==> config.mk <==
export PLATFORM = asap7
export DESIGN_NAME = vga_sync_ctrl
export DESIGN_NICKNAME = d
export VERILOG_FILES = /design/src/rtl/vga_sync_ctrl.sv
export SDC_FILE = /design/constraint.sdc
export NUM_CORES = 1
export LEC_CHECK = 0
export BUFFER_PORTS_ARGS = -buffer_cell BUFx2_ASAP7_75t_R
export CAP_MARGIN = 10
export CORE_ASPECT_RATIO = 1.1
export CORE_MARGIN = 1.2
export CORE_UTILIZATION = 53
export CORNER = TC
export DETAILED_ROUTE_END_ITERATION = 6
export PLACE_DENSITY = 0.83
export SKIP_CTS_REPAIR_TIMING = 1
export SYNTH_ARGS = -nofsm -noshare
export SYNTH_HDL_FRONTEND = slang
export SYNTH_SLANG_ARGS = --single-unit
==> constraint.sdc <==
# times in ps, capacitances in fF
create_clock -name clk_i -period 340 [get_ports clk_i]
set_input_delay 85 -clock clk_i [delete_from_list [all_inputs] [get_ports clk_i]]
set_output_delay 85 -clock clk_i [all_outputs]
set_load 1 [all_outputs]
==> src/rtl/vga_sync_ctrl.sv <==
`default_nettype none
// ============================================================================
// Module : vga_sync_ctrl
// Brief  : VGA raster timing, coordinate/rgb pipeline and pattern selection.
//          Optional macro AUTO_CYCLE_EN adds timed pattern rotation.
// Rev    : 1.0  initial release
// ============================================================================
module vga_sync_ctrl #(
    parameter int   CLK_DIV  = 2,
    parameter int   H_ACT    = 640,
    parameter int   H_FP     = 16,
    parameter int   H_SYN    = 96,
    parameter int   H_BP     = 48,
    parameter int   V_ACT    = 480,
    parameter int   V_FP     = 10,
    parameter int   V_SYN    = 2,
    parameter int   V_BP     = 33,
    parameter logic SYNC_POL = 1'b0,
    parameter int   NUM_PAT  = 4
`ifdef AUTO_CYCLE_EN
    ,
    parameter int   FRAMES_PER_PAT = 120
`endif
) (
    input  logic       clk_i,
    input  logic       rst_i,
    input  logic       next_i,
    input  logic [2:0] rgb_i,
    output logic [8:0] row_o,
    output logic [9:0] column_o,
    output logic [1:0] pat_sel_o,
    output logic [2:0] rgb_o,
    output logic       hsync_o,
    output logic       vsync_o,
    output logic       frame_o
);
    localparam int               c_div_w    = (CLK_DIV > 1) ? $clog2(CLK_DIV) : 1;
    localparam logic [c_div_w-1:0] c_div_last = c_div_w'(CLK_DIV - 1);
    localparam logic [9:0]       c_h_act    = 10'(H_ACT);
    localparam logic [9:0]       c_v_act    = 10'(V_ACT);
    localparam logic [9:0]       c_h_last   = 10'(H_ACT + H_FP + H_SYN + H_BP - 1);
    localparam logic [9:0]       c_v_last   = 10'(V_ACT + V_FP + V_SYN + V_BP - 1);
    localparam logic [9:0]       c_hs_first = 10'(H_ACT + H_FP);
    localparam logic [9:0]       c_hs_last  = 10'(H_ACT + H_FP + H_SYN - 1);
    localparam logic [9:0]       c_vs_first = 10'(V_ACT + V_FP);
    localparam logic [9:0]       c_vs_last  = 10'(V_ACT + V_FP + V_SYN - 1);
    localparam logic [1:0]       c_pat_last = 2'(NUM_PAT - 1);

    logic [c_div_w-1:0] r_div;
    logic [9:0]         r_h_cnt;
    logic [9:0]         r_v_cnt;
    logic [9:0]         r_h_d;
    logic [9:0]         r_v_d;
    logic               r_act_d;
    logic [8:0]         r_row;
    logic [9:0]         r_col;
    logic [2:0]         r_rgb;
    logic               r_hsync;
    logic               r_vsync;
    logic               r_pending;
    logic [1:0]         r_pat;
    logic               r_frame;

    logic w_pix_en;
    logic w_h_wrap;
    logic w_frame_start;
    logic w_active;
    logic w_hs_on;
    logic w_vs_on;
    logic w_advance;

    assign w_pix_en      = (r_div == c_div_last);
    assign w_h_wrap      = (r_h_cnt == c_h_last);
    assign w_frame_start = w_pix_en && w_h_wrap && (r_v_cnt == c_v_last);
    assign w_active      = (r_h_cnt < c_h_act) && (r_v_cnt < c_v_act);
    assign w_hs_on       = (r_h_d >= c_hs_first) && (r_h_d <= c_hs_last);
    assign w_vs_on       = (r_v_d >= c_vs_first) && (r_v_d <= c_vs_last);

    // Stage 0 registers coordinates; stage 1 registers rgb and syncs from the
    // delayed counters so the pins stay aligned with the generator output.
    always_ff @(posedge clk_i or posedge rst_i) begin
        if (rst_i) begin
            r_div   <= '0;
            r_h_cnt <= '0;
            r_v_cnt <= '0;
            r_h_d   <= '0;
            r_v_d   <= '0;
            r_act_d <= 1'b0;
            r_row   <= '0;
            r_col   <= '0;
            r_rgb   <= '0;
            r_hsync <= ~SYNC_POL;
            r_vsync <= ~SYNC_POL;
        end else begin
            r_div <= w_pix_en ? '0 : r_div + 1'b1;
            if (w_pix_en) begin
                r_h_cnt <= w_h_wrap ? '0 : r_h_cnt + 10'd1;
                if (w_h_wrap) begin
                    r_v_cnt <= (r_v_cnt == c_v_last) ? '0 : r_v_cnt + 10'd1;
                end
                r_row   <= w_active ? r_v_cnt[8:0] : '0;
                r_col   <= w_active ? r_h_cnt : '0;
                r_act_d <= w_active;
                r_h_d   <= r_h_cnt;
                r_v_d   <= r_v_cnt;
                r_rgb   <= r_act_d ? rgb_i : 3'b000;
                r_hsync <= w_hs_on ? SYNC_POL : ~SYNC_POL;
                r_vsync <= w_vs_on ? SYNC_POL : ~SYNC_POL;
            end
        end
    end

`ifdef AUTO_CYCLE_EN
    localparam logic [6:0] c_fpp_last = 7'(FRAMES_PER_PAT - 1);
    logic [6:0] r_frame_cnt;

    // Any advance, manual or timed, restarts the per-pattern frame count.
    assign w_advance = r_pending || next_i || (r_frame_cnt == c_fpp_last);

    always_ff @(posedge clk_i or posedge rst_i) begin
        if (rst_i) begin
            r_frame_cnt <= '0;
        end else if (w_frame_start) begin
            r_frame_cnt <= w_advance ? '0 : r_frame_cnt + 7'd1;
        end
    end
`else
    assign w_advance = r_pending || next_i;
`endif

    // Requests are held until the frame boundary so the pattern never
    // switches mid-frame; a pulse on the boundary edge itself still counts.
    always_ff @(posedge clk_i or posedge rst_i) begin
        if (rst_i) begin
            r_pending <= 1'b0;
            r_pat     <= '0;
            r_frame   <= 1'b0;
        end else begin
            r_frame <= w_frame_start;
            if (w_frame_start) begin
                r_pending <= 1'b0;
                if (w_advance) begin
                    r_pat <= (r_pat == c_pat_last) ? '0 : r_pat + 2'd1;
                end
            end else if (next_i) begin
                r_pending <= 1'b1;
            end
        end
    end

    assign row_o     = r_row;
    assign column_o  = r_col;
    assign pat_sel_o = r_pat;
    assign rgb_o     = r_rgb;
    assign hsync_o   = r_hsync;
    assign vsync_o   = r_vsync;
    assign frame_o   = r_frame;

endmodule
`default_nettype wire
==> results of run 1 <==
[report_power, final]
part | internal (mW) | total (mW) | switching (mW)
logic | 0.00210 | 0.0127 | 0.0106
registers | 0.139 | 0.139 | 0.000155
clock network | 0.0880 | 0.163 | 0.0755
[metrics by stage]
step           instance area (um^2)  utilization [%]  cells
2_1_floorplan                  47.1                -    342
3_3_place_gp                   51.2             64.6    439
3_5_place_dp                   51.2             64.6    439
4_1_cts                        53.0             66.8    454
5_1_grt                        53.0             66.8    454
6_report                       53.0             66.8    454
[placed cells by master, fill, tap and decap left out, types with 3 or more instances in the layout]
cell / instances
AND2x2: 9
AND3x1: 3
AND4x1: 4
AO21x1: 5
AO22x1: 3
AOI21x1: 5
BUFx10: 4
BUFx2: 42
BUFx3: 15
DFFASRHQNx1: 65
INVx1: 49
NAND2x1: 14
NOR2x1: 9
OA21x2: 16
OAI21x1: 5
OAI22x1: 18
OR2x2: 4
OR3x1: 12
OR4x1: 15
TIEHIx1: 65
XNOR2x2: 7
XOR2x2: 3
[path summary, 6_finish.rpt]
path | slack, ps | endpoint | startpoint
max | 40 | r_v_cnt[2] | r_div
min | 38 | rgb_o[0] | rst_i
max reg2reg | 40 | r_v_cnt[2] | r_div
min reg2reg | 54 | row_o[8] | row_o[8]
max in group asynchronous | 201 | r_v_cnt[2] | rst_i
min in group clk_i | 38 | rgb_o[1] | rgb_i[1]
[critical path, cell delays in order, from the launching register on]
cell         delay [ps]
DFFASRHQNx1          70
OR4x1                41
OR5x1                82
OR3x1                55
OA211x2              45
[sequential cells by signal, summed over array words and instances, names as in the netlist, 2 cells and up]
signal / cells
column_o: 10
r_h_cnt: 10
r_v_cnt: 10
r_v_d: 9
row_o: 9
r_h_d: 6
rgb_o: 3
pat_sel_o: 2
[layout make-up]
| type | instances | area (um^2) | area share, % |
|---|---|---|---|
| repair buffers | 48 | 3.79 | 7.16 |
| flip-flops and latches | 65 | 24.6 | 46.5 |
| well taps | 68 | 1.98 | 3.74 |
| tie cells | 65 | 2.84 | 5.37 |
| multi-input cells | 143 | 15.8 | 29.8 |
| clock buffers | 15 | 1.72 | 3.25 |
| inverters | 50 | 2.20 | 4.16 |
[per-layer routing]
metal	track usage, %	vias up
M4	2.44	35
M1	-	1053
M3	14.0	179
M7	0	-
M5	2.63	0
M2	16.0	1565
M6	0	0
[logic make-up (layout without fill, tap and decap cells)]
| group | after synthesis | count (layout) |
|---|---|---|
| buffers and inverters | 69 | 113 |
| AO/OA/AOI/OAI | 56 | 56 |
| other | 1 | 65 |
| AND/OR/NAND/NOR | 75 | 75 |
| flip-flops | 65 | 65 |
| XOR/XNOR | 12 | 12 |
==> impl_metrics.toml, run 1 <==
[outcome]
run_status = "complete, no violations"

[floorplanning]
rows = 34
core_area_um2 = 79.3
die_h_um = 12.0
io-pin-count = 33
die_w_um = 11.1
start_util_pct = 55.9
die_area_um2 = 133

[job]
maxCapViolations = 0

[synth]
yosysUniqueCellTypes = 29
yosys_warnings = 1
synth_area_um2 = 44.3
ys_seq_area_share_pct = 55.6
synthArstFlopShare_pct = 100
synth_compound_area_share_pct = 15.4
synth_comb_area_leader = "simple AND/OR/NAND/NOR gates"
synth_cells = 278
synth_common_cells = "65 x DFFASRHQNx1, 50 x INVx1, 18 x OAI22x1, 16 x OA21x2"
yosys.area.top_type = "DFFASRHQNx1"
synth_most_common_cell = "DFFASRHQNx1"
synthTopCellsByArea = "DFFASRHQNx1 56%, OAI22x1 5.9%, INVx1 4.9%, OA21x2 3.7%, OR4x1 3.5%"
avgSynthCellArea_um2 = 0.159
synth_xor_xnor_area_share_pct = 4.41
synth_ff_type = "DFFASRHQNx1"
ys_ff_latch = 65
synthDominantCellAreaShare_pct = 55.6
synth_fa_ha_area_share_pct = 0
synth_simple_gate_area_share_pct = 15.9

[routing]
initialDrtViolationCount = 85
ant_nets = 0
drc = 0
via_count = 2832
detail_route.wl_per_cell_um = 1.61
viasPerCell = 6.24
first_pass_iters = 2
wirelength_um = 729
m3_length_um = 373
dr_wl_m4_um = 74
top_layer = "M5"
wl_m2_um = 257

[finish]
num_antenna_cells = 0
area_delta_synth_final_pct = 19.5
drive_gt1_share_pct = 27.7
nets = 388
fillers = 411

[cts]
cts.sinks = 65
htreeDepth = 3
cts_root_buf = "BUFx2"
cts_buffer_depth = 2
path_clk_slew_ps = 31
clock_latency_ps = 63
cts_tree = "built"
cts_made_buffers = 9

[timing]
setup_ws_ps = 39.7
skew_ps = 6.41
setup_viol = 0
holdWs_ps = 37.6
setup_tns_ps = 0
fin_crit_ps = 300
finalHoldViolCount = 0
period_share_pct = 88.3
final_max_slew_viol_count = 0
fmaxAchievable_mhz = 3330
rsz0062_at_grt = "false"
worstMarginPinSlew_ps = 96.6
max_slew_margin_pct = 69.8

[critical_path]
cp_max_fo = 11
worstRegToRegCells = 4
crit_type = "reg -> reg"
crit_required_ps = 396
end_kind = "flop"
critPathLaunchType = "flop"
worstPathArrival_ps = 356

[grt]
grt_pass1_vias = 2636
grtUsageTotal_pct = 7.14
grt_max_degree = 41
grt_overflow = 0
grt_pass1_wl_mm = 1.24

[power]
p_per_area_mw_per_mm2 = 5950
total_power_mw = 0.315
irDropWorstVdd_mv = 2.00
leakagePower_nw = 40.9

[placed_design]
routabilityCongestion = 0.554
dp_hpwl_um = 544
pre_cts_slack_ps = 49.8
portBuffers = 32

[worst_hold_path]
worstHoldPathType = "in -> async"
Power figures use the tool's default switching activity.
==> run 2: changes to the inputs <==
--- a/config.mk
+++ b/config.mk
@@ -5,6 +5,7 @@
 export SDC_FILE = /design/constraint.sdc
 export NUM_CORES = 1
 export LEC_CHECK = 0
+export ABC_AREA = 1
 export BUFFER_PORTS_ARGS = -buffer_cell BUFx2_ASAP7_75t_R
 export CAP_MARGIN = 10
 export CORE_ASPECT_RATIO = 1.1
==> run 2 against run 1 <==
  * Via count is 3.7% higher
  * Final cell count is 7.3% higher
  * Area after synthesis is 5.9% higher
  * Total power is 6.3% lower
  * Wire length is 4.0% higher
  * Sequential share of layout area is 2.0 points lower
  * Largest power group unchanged
==> impl_metrics.toml, run 2 <==
[timing]
setup_tns_ps = 0
holdWs_ps = 33.7
skew_ps = 5.96
period_share_pct = 83.3
max_slew_margin_pct = 60.9
fin_crit_ps = 283
worstMarginPinSlew_ps = 125
final_max_slew_viol_count = 0
rsz0062_at_grt = "false"
setup_viol = 0
fmaxAchievable_mhz = 3530
finalHoldViolCount = 0

[critical_path]
crit_chain = "INVx1 -> OA21x2 -> INVx1 -> AND3x1 -> BUFx3 -> AO22x1"
crit_required_ps = 386
slowest_delay_ps = 83
path_common_cell = "INVx1"
worstRegToRegCells = 6
crit_type = "reg -> reg"
worstPathArrival_ps = 330
critPathLaunchType = "flop"
critPathSlowestCell = "DFFASRHQNx1"
end_kind = "flop"
cp_max_fo = 10

[routing]
viasPerCell = 6.03
detail_route.wl_per_cell_um = 1.56
drc = 0
initialDrtViolationCount = 60
via_count = 2938
first_pass_iters = 2
ant_nets = 0
wirelength_um = 758

[finish]
fillers = 451
nets = 418
drive_gt1_share_pct = 20.6
area_delta_synth_final_pct = 17.8
regArea_um2 = 24.6
multiInputGateArea_um2 = 18.4
finish.utilization_pct = 65.7
final_common_cell = "INVx1"
final_cell_mix = "66 x INVx1, 65 x DFFASRHQNx1, 65 x TIEHIx1"
num_antenna_cells = 0

[synth]
synthTopCellsByArea = "DFFASRHQNx1 53%, NOR2x1 7.1%, INVx1 6.2%, AO22x1 4.8%, AO21x1 4.3%"
avgSynthCellArea_um2 = 0.151
synth_most_common_cell = "INVx1"
synth_area_um2 = 46.9
yosys.area.top_type = "DFFASRHQNx1"
ys_seq_area_share_pct = 52.5
synth_ff_type = "DFFASRHQNx1"
ys_ff_latch = 65
synth_common_cells = "67 x INVx1, 65 x DFFASRHQNx1, 38 x NOR2x1, 23 x AO21x1, 17 x AO22x1"
yosysUniqueCellTypes = 30
synthDominantCellAreaShare_pct = 52.5
synth_cells = 310
yosys_warnings = 1
synthArstFlopShare_pct = 100

[floorplanning]
die_area_um2 = 140
core_area_um2 = 84.2
io-pin-count = 33
rows = 35
start_util_pct = 55.7
die_h_um = 12.3
die_w_um = 11.4

[placed_design]
portBuffers = 32
routabilityCongestion = 0.532
dp_hpwl_um = 566

[cts]
cts_root_buf = "BUFx2"
htreeDepth = 3
clock_latency_ps = 64
cts.sinks = 65
path_clk_slew_ps = 36
cts_buffer_depth = 2
cts_tree = "built"
cts_made_buffers = 9

[grt]
grt_pass1_wl_mm = 1.28
grt_max_degree = 39
grtUsageTotal_pct = 7.14
grt_overflow = 0
grt_pass1_vias = 2780

[worst_hold_path]
worstHoldPathCells = 2
worstHoldPathType = "in -> reg"

[outcome]
run_status = "complete, no violations"

[power]
leakagePower_nw = 39.8
irDropWorstVdd_mv = 1.53
p_per_area_mw_per_mm2 = 5340

[job]
maxCapViolations = 0
run 2: cell count changes after synthesis, sizes merged, moves of 7 or more:
| cell | before | now |
|---|---|---|
| OR4 | 15 | 1 |
| XNOR2 | 9 | 0 |
| OAI22 | 18 | 5 |
| OA21 | 16 | 6 |
| NOR2 | 9 | 43 |
| BUF | 19 | 11 |
| OR3 | 12 | 3 |
| XOR2 | 3 | 10 |
| AO22 | 3 | 17 |
| AND3 | 3 | 11 |
| INV | 50 | 67 |
| AO21 | 6 | 23 |
run 2: cell families after synthesis:
family | Yosys count | synth area share, %
buffers and inverters | 78 | 8.14
other | 1 | 0.0932
XOR/XNOR | 10 | 3.45
AND/OR/NAND/NOR | 90 | 20.1
flip-flops | 65 | 52.5
AO/OA/AOI/OAI | 66 | 15.8
run 2: power by group:
group | internal, mW | leakage [nW] | switching [mW] | total, mW
registers | 0.138 | 10.2 | 0.000153 | 0.139
logic | 0.00225 | 27.9 | 0.0107 | 0.0130
clock network | 0.0563 | 1.70 | 0.0874 | 0.144
total | 0.197 | 39.8 | 0.0983 | 0.295
run 2: cell type report:
class                           count  share of cell area (%)
Sequential cell                    65                    44.6
Multi-Input combinational cell    166                    33.3
Inverter                           67                    5.33
Timing Repair Buffer               38                    5.27
Tie cell                           65                    5.14
Tap cell                           70                    3.69
Clock buffer                       11                    1.87
Clock inverter                      5                   0.817
run 2: final timing paths:
path | start | end | slack, ps
max | r_h_cnt[7] | row_o[4] | 57
min | rgb_i[0] | rgb_o[0] | 34
max reg2reg | r_h_cnt[7] | row_o[4] | 57
min reg2reg | column_o[1] | column_o[1] | 56
max in group asynchronous | rst_i | r_h_d[5] | 211
min in group asynchronous | rst_i | column_o[0] | 41
run 2: worst max-delay path, delay by kind of cell, from the launching register on:
kind                   cells  cell delay (ps)
flip-flops                 1               83
AND/OR/NAND/NOR            1               54
buffers and inverters      3               74
AO/OA/AOI/OAI              2               53
run 2: routing by layer:
layer,wire length (um),part of all wire (%),up-vias,track usage (%)
M7,0,0,-,0
M1,-,-,1116,-
M5,25,3.3,0,2.54
M2,279,37,1635,16.0
M6,0,0,0,0
M4,70,9.2,30,2.39
M3,382,50,157,14.1
run 2: through the flow:
| stage | instance area, um^2 | worst slack (ps) | total power, mW | cells |
|---|---|---|---|---|
| 2_1_floorplan | 49.7 | 4.33 | 0.153 | 374 |
| 4_1_cts | 55.3 | 59.0 | 0.296 | 487 |
| 5_1_grt | 55.3 | 48.8 | 0.304 | 487 |
| 3_3_place_gp | 53.8 | 68.7 | 0.156 | 471 |
| 3_5_place_dp | 53.8 | 64.8 | 0.157 | 471 |
| 6_report | 55.3 | 56.7 | 0.295 | 487 |
==> run 3: changes to the inputs <==
--- a/config.mk
+++ b/config.mk
@@ -5,7 +5,7 @@
 export SDC_FILE = /design/constraint.sdc
 export NUM_CORES = 1
 export LEC_CHECK = 0
-export ABC_AREA = 1
+export ABC_AREA = 0
 export BUFFER_PORTS_ARGS = -buffer_cell BUFx2_ASAP7_75t_R
 export CAP_MARGIN = 10
 export CORE_ASPECT_RATIO = 1.1
==> constraint.sdc (replaced) <==
# times in ps, capacitances in fF
create_clock -name clk_i -period 230 [get_ports clk_i]
set_input_delay 57.5 -clock clk_i [delete_from_list [all_inputs] [get_ports clk_i]]
set_output_delay 57.5 -clock clk_i [all_outputs]
set_load 1 [all_outputs]
==> run 3 against run 2 <==
  * Critical endpoint is now r_v_cnt[2]
  * Hold slack got worse by 28 ps
  * Flip-flop and latch count did not move
  * The flow now finishes with violations (setup timing)
  * Wire length is 10% higher
  * First-iteration DRC count is 110% higher
  * Final cell count increased by 4.5%
  * Sequential power up 47%
  * Clock power rose by 53%
==> impl_metrics.toml, run 3 (synthesis gave the netlist of run 1 again) <==
[routing]
drc = 0
dr_wl_m4_um = 84
first_pass_iters = 3
wl_m2_um = 294
via_count = 3117
ant_nets = 0
viasPerCell = 6.12
wirelength_um = 834
initialDrtViolationCount = 129
detail_route.wl_per_cell_um = 1.64
top_layer = "M5"
m3_length_um = 425

[grt]
grt_max_degree = 32
grtUsageTotal_pct = 7.73
grt_pass1_vias = 2877
grt_overflow = 0
grt_pass1_wl_mm = 1.34

[timing]
max_slew_margin_pct = 73.5
period_share_pct = 118
skew_ps = 6.07
setup_viol = 43
setup_ws_ps = -42.3
rsz0062_at_grt = "true"
fin_crit_ps = 272
worstMarginPinSlew_ps = 84.7
final_max_slew_viol_count = 0
setup_tns_ps = -762
fmaxAchievable_mhz = 3670
finalHoldViolCount = 0
holdWs_ps = 6.08

[placed_design]
placed_area_um2 = 54.4
dp_hpwl_um = 614
pre_cts_slack_ps = -46.4
place_inst = 473
portBuffers = 32
routabilityCongestion = 0.550

[finish]
drive_gt1_share_pct = 37.0
area_delta_synth_final_pct = 31.2
final_common_cell = "BUFx3"
fillers = 384
nets = 442
final_cell_mix = "67 x BUFx3, 65 x DFFASRHQNx1, 65 x TIEHIx1"
final_cell_area_um2 = 58.1
finish.utilization_pct = 73.3
layout.cells.non_filler = 509
num_antenna_cells = 0

[critical_path]
crit_buf_inv = 0
end_kind = "flop"
worstReg2RegStart = "r_h_cnt[1]"
rrSetupSlack_ps = -42
crit_family = "simple AND/OR/NAND/NOR gates"
worstPathArrival_ps = 330
crit_chain = "OR3x1 -> OR5x2 -> OR3x1 -> OA211x2"
cp_max_fo = 5
worstRegToRegCells = 4
critPathLaunchType = "flop"
path_common_cell = "OR3x1"
crit_type = "reg -> reg"
slowest_delay_ps = 69
crit-reg2reg-capture = "r_v_cnt[2]"
critPathSlowestCell = "DFFASRHQNx1"
crit_required_ps = 288

[power]
sw_frac_of_total_pct = 30.7
p_per_area_mw_per_mm2 = 7650
p_clk_share_pct = 49.4
irDropWorstVdd_mv = 2.68
seq_power_share_pct = 46.1
p_switching_mw = 0.136
pwr-share-comb_pct = 4.4
leakagePower_nw = 53.4
p_int_mw = 0.308
total_power_mw = 0.445

[floorplanning]
die_area_um2 = 133
core_area_um2 = 79.3
die_h_um = 12.0
start_util_pct = 55.9
rows = 34
io-pin-count = 33
die_w_um = 11.1

[outcome]
run_status = "finished with violations"
violations = "setup timing"

[worst_hold_path]
worstHoldPathType = "in -> async"

[cts]
path_clk_slew_ps = 33
cts.sinks = 65
cts_buffer_depth = 2
cts_root_buf = "BUFx2"
cts_made_buffers = 9
clock_latency_ps = 63
htreeDepth = 3
cts_tree = "built"

[job]
maxCapViolations = 0
## run 3: cell types whose count changed in the layout (fill, tap and decap cells not counted), sizes merged, moves of 7 or more
| cell | before | now |
|---|---|---|
| AND3 | 11 | 3 |
| AO21 | 23 | 6 |
| AO22 | 17 | 3 |
| BUF | 49 | 114 |
| INV | 72 | 53 |
| NOR2 | 43 | 9 |
| OA21 | 6 | 16 |
| OAI22 | 5 | 18 |
| OR3 | 3 | 12 |
| OR4 | 1 | 15 |
| XNOR2 | 0 | 9 |
| XOR2 | 10 | 3 |
## run 3: power by group through the flow
stage                     clock (mW)  combinational [mW]  sequential, mW
after floorplan                    0              0.0141           0.213
after global placement             0              0.0192           0.212
after detailed placement           0              0.0194           0.213
after CTS                      0.222              0.0194           0.205
after global routing           0.233              0.0215           0.205
final                          0.220              0.0197           0.205
## run 3: area by class of cell
cell class              instances  area [um^2]  share of cell area [%]
tie cells                      65         2.84                    4.89
well taps                      68         1.98                    3.41
clock inverters                 3        0.248                   0.426
multi-input cells             144         15.9                    27.4
repair buffers                101         8.95                    15.4
clock buffers                  13         1.31                    2.26
inverters                      50         2.22                    3.81
flip-flops and latches         65         24.6                    42.4
## run 3: layer usage
layer	GRT usage, %	vias up
M3	15.4	209
M4	2.01	34
M6	0	0
M5	3.11	0
M1	-	1165
M2	17.3	1709
M7	0	-
## run 3: worst max path at each step
stage | end | slack, ps | start | cells after the start
after floorplan | r_v_cnt[4] | -52 | r_h_cnt[8] | 6
after global placement | pat_sel_o[1] | -42 | r_h_cnt[8] | 4
after detailed placement | r_v_cnt[2] | -46 | r_h_cnt[8] | 4
after CTS | pat_sel_o[1] | -53 | r_h_cnt[3] | 4
after global routing | pat_sel_o[1] | -49 | r_h_cnt[1] | 4
final | r_v_cnt[2] | -42 | r_h_cnt[1] | 4
